## config.mk

```make
export PLATFORM = ihp-sg13g2
export DESIGN_NAME = mem_lcd_ctrl_flat
export DESIGN_NICKNAME = d
export VERILOG_FILES = /design/src/rtl/mem_lcd_ctrl_if.sv /design/src/rtl/mem_lcd_ctrl.sv /design/src/flat_wrapper.sv
export SDC_FILE = /design/constraint.sdc
export NUM_CORES = 1
export LEC_CHECK = 0
export BUFFER_PORTS_ARGS = -buffer_cell sg13g2_buf_1
export CORE_ASPECT_RATIO = 0.8
export CORE_MARGIN = 25
export CORE_UTILIZATION = 40
export CTS_CLUSTER_SIZE = 5
export DETAILED_ROUTE_END_ITERATION = 8
export HOLD_SLACK_MARGIN = 0.06
export REMOVE_ABC_BUFFERS = 1
export SLEW_MARGIN = 30
export SYNTH_ARGS = -nofsm -noshare
export SYNTH_HDL_FRONTEND = slang
export SYNTH_SLANG_ARGS = --single-unit
```

## constraint.sdc

```tcl
create_clock -name clk -period 2.45 [get_ports clk]
set_input_delay 0.1225 -clock clk [delete_from_list [all_inputs] [get_ports clk]]
set_output_delay 0.1225 -clock clk [all_outputs]
set_load 0.005 [all_outputs]
```

## src/rtl/mem_lcd_ctrl_if.sv

```systemverilog
// Host/register-file/LCD bus of the LCD refresh controller.
// The slave modport is the controller side; master is the host side.
interface mem_lcd_ctrl_if;
  logic        start;
  logic        busy;
  logic        done;
  logic [3:0]  mem_rd_addr;
  logic [31:0] mem_rd_data;
  logic [7:0]  lcd_data;
  logic        lcd_rs;
  logic        lcd_rw;
  logic        lcd_e;

  modport master (
    output start, mem_rd_data,
    input  busy, done, mem_rd_addr, lcd_data, lcd_rs, lcd_rw, lcd_e
  );

  modport slave (
    input  start, mem_rd_data,
    output busy, done, mem_rd_addr, lcd_data, lcd_rs, lcd_rw, lcd_e
  );
endinterface

```

## src/rtl/mem_lcd_ctrl.sv

```systemverilog
// HD44780-style LCD controller: power-up wait, init command sequence, and
// on request a refresh of line 1 from 16 register-file words.
module mem_lcd_ctrl #(
  parameter int E_PULSE_CYC  = 12,
  parameter int CMD_WAIT_CYC = 2500,
  parameter int CLR_WAIT_CYC = 100000,
  parameter int PWR_WAIT_CYC = 2000000
) (
  input  logic          clk,
  input  logic          rst,
  mem_lcd_ctrl_if.slave bus
);

  localparam int MAX_A   = (E_PULSE_CYC > CMD_WAIT_CYC) ? E_PULSE_CYC : CMD_WAIT_CYC;
  localparam int MAX_B   = (CLR_WAIT_CYC > PWR_WAIT_CYC) ? CLR_WAIT_CYC : PWR_WAIT_CYC;
  localparam int MAX_CYC = (MAX_A > MAX_B) ? MAX_A : MAX_B;
  localparam int CW      = (MAX_CYC < 1) ? 1 : $clog2(MAX_CYC + 1);

  localparam logic [CW-1:0] CNT_ZERO = CW'(0);
  localparam logic [CW-1:0] CNT_ONE  = CW'(1);
  localparam logic [CW-1:0] E_LAST   = CW'(E_PULSE_CYC - 1);
  localparam logic [CW-1:0] CMD_LAST = CW'(CMD_WAIT_CYC - 1);
  localparam logic [CW-1:0] CLR_LAST = CW'(CLR_WAIT_CYC - 1);
  localparam logic [CW-1:0] PWR_LAST = CW'(PWR_WAIT_CYC);
  localparam logic          E_ZERO   = (E_PULSE_CYC == 0);
  localparam logic          CMD_ZERO = (CMD_WAIT_CYC == 0);
  localparam logic          CLR_ZERO = (CLR_WAIT_CYC == 0);

  typedef enum logic [2:0] {
    S_PWR_WAIT = 3'd0,
    S_INIT     = 3'd1,
    S_IDLE     = 3'd2,
    S_SET_ADDR = 3'd3,
    S_CHAR     = 3'd4,
    S_DONE     = 3'd5
  } state_t;

  typedef enum logic [1:0] {
    P_SETUP  = 2'd0,
    P_E_HIGH = 2'd1,
    P_E_WAIT = 2'd2
  } phase_t;

  state_t        r_state, w_state;
  phase_t        r_phase, w_phase;
  logic [CW-1:0] r_cnt, w_cnt;
  logic [3:0]    r_idx, w_idx;
  logic [7:0]    r_data, w_data;
  logic          r_rs, w_rs;

  logic          w_xfer;
  logic          w_is_clr;
  logic          w_wait_zero;
  logic [CW-1:0] w_wait_last;
  logic [7:0]    w_setup_byte;
  logic          w_setup_rs;
  logic          w_xfer_end;
  logic          w_unused_hi;

  assign w_xfer      = (r_state == S_INIT) || (r_state == S_SET_ADDR) || (r_state == S_CHAR);
  assign w_is_clr    = (r_state == S_INIT) && (r_idx == 4'd3);
  assign w_wait_zero = w_is_clr ? CLR_ZERO : CMD_ZERO;
  assign w_wait_last = w_is_clr ? CLR_LAST : CMD_LAST;
  assign w_setup_rs  = (r_state == S_CHAR);
  assign w_unused_hi = ^bus.mem_rd_data[31:8];

  // Byte presented during the SETUP cycle of the current transfer.
  always_comb begin
    w_setup_byte = 8'h00;
    case (r_state)
      S_INIT: begin
        case (r_idx)
          4'd0:    w_setup_byte = 8'h38;
          4'd1:    w_setup_byte = 8'h0C;
          4'd2:    w_setup_byte = 8'h06;
          default: w_setup_byte = 8'h01;
        endcase
      end
      S_SET_ADDR: w_setup_byte = 8'h80;
      S_CHAR:     w_setup_byte = bus.mem_rd_data[7:0];
      default:    w_setup_byte = 8'h00;
    endcase
  end

  // State register.
  always_ff @(posedge clk) begin
    if (rst) begin
      r_state <= S_PWR_WAIT;
      r_phase <= P_SETUP;
      r_cnt   <= CNT_ZERO;
      r_idx   <= 4'd0;
      r_data  <= 8'h00;
      r_rs    <= 1'b0;
    end else begin
      r_state <= w_state;
      r_phase <= w_phase;
      r_cnt   <= w_cnt;
      r_idx   <= w_idx;
      r_data  <= w_data;
      r_rs    <= w_rs;
    end
  end

  // Next state: transfer sub-phase sequencer, then top-level sequencing.
  always_comb begin
    w_state    = r_state;
    w_phase    = r_phase;
    w_cnt      = r_cnt;
    w_idx      = r_idx;
    w_data     = r_data;
    w_rs       = r_rs;
    w_xfer_end = 1'b0;

    if (w_xfer) begin
      case (r_phase)
        P_SETUP: begin
          w_data = w_setup_byte;
          w_rs   = w_setup_rs;
          w_cnt  = CNT_ZERO;
          if (!E_ZERO) begin
            w_phase = P_E_HIGH;
          end else if (!w_wait_zero) begin
            w_phase = P_E_WAIT;
          end else begin
            w_xfer_end = 1'b1;
          end
        end
        P_E_HIGH: begin
          if (r_cnt == E_LAST) begin
            w_cnt = CNT_ZERO;
            if (!w_wait_zero) begin
              w_phase = P_E_WAIT;
            end else begin
              w_xfer_end = 1'b1;
            end
          end else begin
            w_cnt = r_cnt + CNT_ONE;
          end
        end
        P_E_WAIT: begin
          if (r_cnt == w_wait_last) begin
            w_xfer_end = 1'b1;
          end else begin
            w_cnt = r_cnt + CNT_ONE;
          end
        end
        default: w_phase = P_SETUP;
      endcase
    end else begin
      w_phase = r_phase;
    end

    case (r_state)
      S_PWR_WAIT: begin
        if (r_cnt == PWR_LAST) begin
          w_state = S_INIT;
          w_cnt   = CNT_ZERO;
          w_phase = P_SETUP;
          w_idx   = 4'd0;
        end else begin
          w_cnt = r_cnt + CNT_ONE;
        end
      end
      S_INIT: begin
        if (w_xfer_end && (r_idx == 4'd3)) begin
          w_state = S_IDLE;
          w_idx   = 4'd0;
        end else if (w_xfer_end) begin
          w_idx = r_idx + 4'd1;
        end else begin
          w_idx = r_idx;
        end
      end
      S_IDLE: begin
        if (bus.start) begin
          w_state = S_SET_ADDR;
        end else begin
          w_state = S_IDLE;
        end
      end
      S_SET_ADDR: begin
        if (w_xfer_end) begin
          w_state = S_CHAR;
          w_idx   = 4'd0;
        end else begin
          w_state = S_SET_ADDR;
        end
      end
      S_CHAR: begin
        if (w_xfer_end && (r_idx == 4'd15)) begin
          w_state = S_DONE;
          w_idx   = 4'd0;
        end else if (w_xfer_end) begin
          w_idx = r_idx + 4'd1;
        end else begin
          w_idx = r_idx;
        end
      end
      S_DONE:  w_state = S_IDLE;
      default: w_state = S_PWR_WAIT;
    endcase

    if (w_xfer_end) begin
      w_phase = P_SETUP;
      w_cnt   = CNT_ZERO;
    end else begin
      w_phase = w_phase;
    end
  end

  // The address is decoded separately so the read data path has no loop back into this block.
  assign bus.mem_rd_addr = (r_state == S_CHAR) ? r_idx : 4'd0;

  // Outputs; in SETUP the bus shows the byte about to be latched so it is valid a cycle before lcd_e.
  always_comb begin
    bus.busy   = (r_state != S_IDLE) && (r_state != S_DONE);
    bus.done   = (r_state == S_DONE);
    bus.lcd_e  = w_xfer && (r_phase == P_E_HIGH);
    bus.lcd_rw = 1'b0;
    if (w_xfer && (r_phase == P_SETUP)) begin
      bus.lcd_data = w_setup_byte;
      bus.lcd_rs   = w_setup_rs;
    end else begin
      bus.lcd_data = r_data;
      bus.lcd_rs   = r_rs;
    end
  end

endmodule
```

## src/flat_wrapper.sv

```systemverilog
// flat-port wrapper written by rule: the top's interface ports become plain ports
module mem_lcd_ctrl_flat 
#(
  parameter int E_PULSE_CYC  = 12,
  parameter int CMD_WAIT_CYC = 2500,
  parameter int CLR_WAIT_CYC = 100000,
  parameter int PWR_WAIT_CYC = 2000000
)
  (clk, rst, bus_start, bus_mem_rd_data, bus_busy, bus_done, bus_mem_rd_addr, bus_lcd_data, bus_lcd_rs, bus_lcd_rw, bus_lcd_e);
  mem_lcd_ctrl_if bus_i ();
  input  logic clk;
  input  logic rst;
  input wire logic [$bits(bus_i.start)-1:0] bus_start;
  input wire logic [$bits(bus_i.mem_rd_data)-1:0] bus_mem_rd_data;
  output wire logic [$bits(bus_i.busy)-1:0] bus_busy;
  output wire logic [$bits(bus_i.done)-1:0] bus_done;
  output wire logic [$bits(bus_i.mem_rd_addr)-1:0] bus_mem_rd_addr;
  output wire logic [$bits(bus_i.lcd_data)-1:0] bus_lcd_data;
  output wire logic [$bits(bus_i.lcd_rs)-1:0] bus_lcd_rs;
  output wire logic [$bits(bus_i.lcd_rw)-1:0] bus_lcd_rw;
  output wire logic [$bits(bus_i.lcd_e)-1:0] bus_lcd_e;
  assign bus_i.start = bus_start;
  assign bus_i.mem_rd_data = bus_mem_rd_data;
  assign bus_busy = bus_i.busy;
  assign bus_done = bus_i.done;
  assign bus_mem_rd_addr = bus_i.mem_rd_addr;
  assign bus_lcd_data = bus_i.lcd_data;
  assign bus_lcd_rs = bus_i.lcd_rs;
  assign bus_lcd_rw = bus_i.lcd_rw;
  assign bus_lcd_e = bus_i.lcd_e;
  mem_lcd_ctrl #(.E_PULSE_CYC(E_PULSE_CYC), .CMD_WAIT_CYC(CMD_WAIT_CYC), .CLR_WAIT_CYC(CLR_WAIT_CYC), .PWR_WAIT_CYC(PWR_WAIT_CYC)) u_core (.clk(clk), .rst(rst), .bus(bus_i));
endmodule
```

==> results by stage <==
Drt:
- The total via count in the routed design is 2,332.
- The first-iteration detailed-routing DRC count is ~150.
- The final routed wire length divided by cell count is between 20 and 25 um.
- In this run the top signal layer used is Metal5.
- The routed design uses 137 um of Metal4 wire.
- The Metal2 wire length is approximately 4.3 mm.
- The first detailed-routing pass ran for 4 iterations.
- In the detailed route, the total length drawn on Metal3 is between 4 and 5 mm.
- The aggregate routed wire length is just under 9 mm.
- The residual antenna-violating net count after detailed routing is 0.
- The average via count per standard cell is about 6.0.
- For this run, design rule violations remaining after detail routing come to 0.

Clock network:
- The count of buffers added by post-CTS timing repair for setup is 0.
- The clock latency reported for the late side of the worst-skew pair is ~0.23 ns.
- The tree is rooted in a sg13g2_buf_4.
- Gates resized during post-CTS repair numbered 0.
- The TritonCTS sink count is 39.
- The number of buffers on the longest clock path is 2.
- Hold repair after CTS inserted 0 buffers.
- Clock-pin slew was measured on the worst setup and hold paths at 0.04 ns.
- TritonCTS built the clock tree.
- Clock tree synthesis inserted a total of 9 buffers.
- The CTS H-tree depth is 3.

Final layout:
- The total non-filler cell area in the finished layout is a little over 5000 um^2.
- For this run, the share of the core covered by cells in the final layout is a little under half.
- The antenna cell count is 0.
- At the end of the flow, the number of nets in the layout was between 400 and 500.
- From synthesis to final layout, the design area changed by 12.34%.
- The share of post-route cells with drive strength above 1 is approximately 4.4%.

Yosys:
- The portion of the post-synthesis area used by sequential elements is 41.51%.
- The number of flip-flops and latches in the synthesized netlist is 39.
- The commonest register cell after synthesis is sg13g2_dfrbpq_1.
- The number of distinct library cell variants in the gate-level netlist after synthesis is 34.
- The count of synthesis-stage warnings from yosys is 1.
- After technology mapping, the gate count stands at about 310.
- The average size of a mapped cell is 14.66 um^2.
- The cell area after synthesis is between 4000 and 5000 um^2.

STA:
- The timing-limited maximum frequency is around 580 MHz.
- The slew at the pin with the worst max-slew slack is between 0.3 and 0.4 ns.
- The number of max-slew violations in the final report is 0.
- After layout, the worst path uses between 60% and 70% of the clock period.
- The number of setup violations in the final report is 0.
- The headroom to the max-slew limit is a little over four fifths.
- The setup clock skew after layout is about 0.013 ns.
- The minimum period implied by the final worst setup slack is roughly 1.7 ns.
- Setup repair after global routing left no endpoint under its margin.
- The number of max-fanout violations in the final report is 0.
- The count of endpoints failing hold in the final timing report came to 0.
- Setup total negative slack on the finished layout was measured at 0 ns.
- The final hold slack is roughly 0.11 ns.

Outcome:
- The run finished with clean final reports.

Power:
- The total power is 1.179 mW.
- The worst-case IR drop observed on VDD is approximately 3600 uV.
- For this design the ratio of total power to cell area is 228.0 nW/um^2.
- Net switching is approximately 15% of the power.
- The net switching component of the power is about 170 uW.
- The register share of total power is 73.4%.
- Summed over all cells, the static leakage comes to 365.3 nW.
- The clock network accounts for between 20% and 30% of the total power.
- The share of power burned in combinational logic is under 10%.
- The internal power is a little over 1 mW.

Setup path:
- The worst endpoint data arrival time is roughly 1.6 ns.
- In this run the worst path has a maximum fanout of 8.
- The type of origin of the critical path is a flip-flop.
- The critical path capture point type is an output pin.
- The type of the worst setup path is flip-flop to output pin.
- At the worst endpoint, the required time is around 2.3 ns.

Place:
- Input and output buffers added on the ports amount to 26.
- The estimated wirelength of the detail-placed design is a little under 7 mm.
- The placement-stage cell area is 5035 um^2.
- The last weighted congestion value of the routability-driven placer is 0.4840.

Floorplan:
- The starting utilization of the core area is 42.62%.
- 52 I/O pins were placed.
- The standard cell core area is 10,800 um^2.
- The number of tapcells is 0.
- The total die area is 24,800 um^2.
- The die height is 146.0 um.
- The initialized floorplan defines 24 standard-cell rows.
- The width of the die is roughly 170 um.

GRT:
- The total congestion overflow is 0.
- The initial antenna violation count came to 0.
- The wire length of the first global-routing pass is 14.33 mm.
- The maximum number of pins on one net before global-route repair is 9.
- The number of global-route vias before repair is roughly 2,400.
- Global routing used 4.976% of the available tracks across all layers.

Run:
- The number of max-cap violations is 0.

Hold path:
- The worst hold path belongs to the class primary input to flip-flop.
placed cells by master (no fill, tap or decap), types with 3 or more instances in the layout:
cell | Yosys | final
sg13g2_a21o_1 | 5 | 5
sg13g2_a21oi_1 | 32 | 32
sg13g2_a221oi_1 | 9 | 9
sg13g2_a22oi_1 | 8 | 8
sg13g2_and2_1 | 17 | 17
sg13g2_and3_1 | 3 | 3
sg13g2_and4_1 | 5 | 5
sg13g2_buf_1 | 7 | 38
sg13g2_buf_4 | 0 | 9
sg13g2_dfrbpq_1 | 39 | 39
sg13g2_inv_1 | 16 | 17
sg13g2_mux2_1 | 3 | 3
sg13g2_nand2_1 | 20 | 20
sg13g2_nand2b_1 | 3 | 3
sg13g2_nand3_1 | 12 | 12
sg13g2_nand3b_1 | 4 | 4
sg13g2_nand4_1 | 15 | 15
sg13g2_nor2_1 | 44 | 44
sg13g2_nor2b_1 | 8 | 8
sg13g2_nor3_1 | 6 | 6
sg13g2_nor4_2 | 4 | 4
sg13g2_o21ai_1 | 14 | 14
sg13g2_or3_1 | 8 | 8
sg13g2_or4_1 | 4 | 4
sg13g2_tiehi | 1 | 39
sg13g2_xnor2_1 | 5 | 5
sg13g2_xor2_1 | 7 | 7
power by group through the flow:
stage,registers (mW),clock network [mW],logic [mW]
after floorplan,0.875,0,0.0156
after global placement,0.876,0,0.0244
after detailed placement,0.876,0,0.0247
after CTS,0.865,0.300,0.0248
after global routing,0.864,0.327,0.0299
final,0.865,0.288,0.0256
metrics by stage:
| step | std cells | worst slack (ns) |
|---|---|---|
| 3_3_place_gp | 377 | 0.8053 |
| 2_1_floorplan | 339 | 0.9727 |
| 5_1_grt | 387 | 0.5476 |
| 4_1_cts | 387 | 0.7116 |
| 6_report | 387 | 0.7390 |
| 3_5_place_dp | 377 | 0.8053 |
critical path: stages (launching register included):
cell	delay, ns
sg13g2_dfrbpq_1	0.20
sg13g2_buf_1	0.13
sg13g2_nor2_2	0.15
sg13g2_a21oi_1	0.11
sg13g2_buf_1	0.16
sg13g2_nor2b_2	0.16
sg13g2_buf_1	0.19
sg13g2_nor2_1	0.06
sg13g2_a21oi_1	0.11
sg13g2_buf_1	0.11
cell families after synthesis:
family                    Yosys count  share of synthesized area, %
AOI/OAI and AO/OA                  68                         15.17
and+or+nand+nor                   161                         33.55
other                               2                        0.3154
xor gates and xnor gates           12                         3.784
buffers and inverters              29                         4.494
DFF                                39                         41.51
muxes                               3                         1.183
synthesized netlist by cell type (2+ instances only):
| cell type | number | area, um^2 |
|---|---|---|
| sg13g2_nand4_1 | 15 | 163.3 |
| sg13g2_nor3_1 | 6 | 54.43 |
| sg13g2_nor4_1 | 2 | 21.77 |
| sg13g2_nand2b_1 | 3 | 27.22 |
| sg13g2_and4_1 | 5 | 72.58 |
| sg13g2_nand2_1 | 20 | 145.2 |
| sg13g2_buf_1 | 7 | 50.80 |
| sg13g2_or4_1 | 4 | 58.06 |
| sg13g2_xor2_1 | 7 | 101.6 |
| sg13g2_nor2_1 | 44 | 319.3 |
| sg13g2_xnor2_1 | 5 | 72.58 |
| sg13g2_inv_1 | 16 | 87.09 |
| sg13g2_nor4_2 | 4 | 87.09 |
| sg13g2_or3_1 | 8 | 101.6 |
| sg13g2_mux2_1 | 3 | 54.43 |
| sg13g2_dfrbpq_1 | 39 | 1911 |
| sg13g2_buf_2 | 5 | 45.36 |
| sg13g2_nor2b_2 | 2 | 25.40 |
| sg13g2_or2_1 | 2 | 18.14 |
| sg13g2_nand3b_1 | 4 | 50.80 |
| sg13g2_a22oi_1 | 8 | 86.79 |
| sg13g2_a21oi_1 | 32 | 290.3 |
| sg13g2_nor2b_1 | 8 | 72.58 |
| sg13g2_and3_1 | 3 | 38.10 |
| sg13g2_nand3_1 | 12 | 108.9 |
| sg13g2_a221oi_1 | 9 | 130.6 |
| sg13g2_and2_1 | 17 | 154.2 |
| sg13g2_a21o_1 | 5 | 63.50 |
| sg13g2_o21ai_1 | 14 | 127.0 |
layer usage:
metal   vias up  track usage, %
Metal5        -               0
Metal4        2         0.03589
Metal3       42           9.063
Metal2     1038           10.96
Metal1     1250               -
path summary, 6_finish.rpt:
path	slack, ns	end	startpoint	depth (start not counted)
max	0.74	bus_lcd_data[2]	u_core.r_state[0]$_SDFFE_PP0P_	9
max reg2reg	0.78	u_core.r_idx[1]$_SDFFE_PP0P_	u_core.r_idx[0]$_SDFFE_PP0P_	6
min	0.11	u_core.r_data[6]$_SDFFE_PP0P_	bus_mem_rd_data[6]	3
min reg2reg	0.34	u_core.r_cnt[1]$_SDFFE_PP0P_	u_core.r_cnt[1]$_SDFFE_PP0P_	2
state kept, by name, indices dropped and copies added, names as in the netlist:
name and flops:
u_core.r_idx 4, u_core.r_cnt 21, u_core.r_state 3, u_core.r_rs 1
u_core.r_phase 2, u_core.r_data 8
final cells by class:
type / instances / area [um^2]
clock buffer: 9 / 130.6
clock inverter: 1 / 5.443
fill: 661 / 5628
inverter: 16 / 87.09
multi-input combinational: 244 / 2471
sequential: 39 / 1911
tie: 40 / 290.3
timing repair buffer: 38 / 275.8
Power figures use the tool's default switching activity.
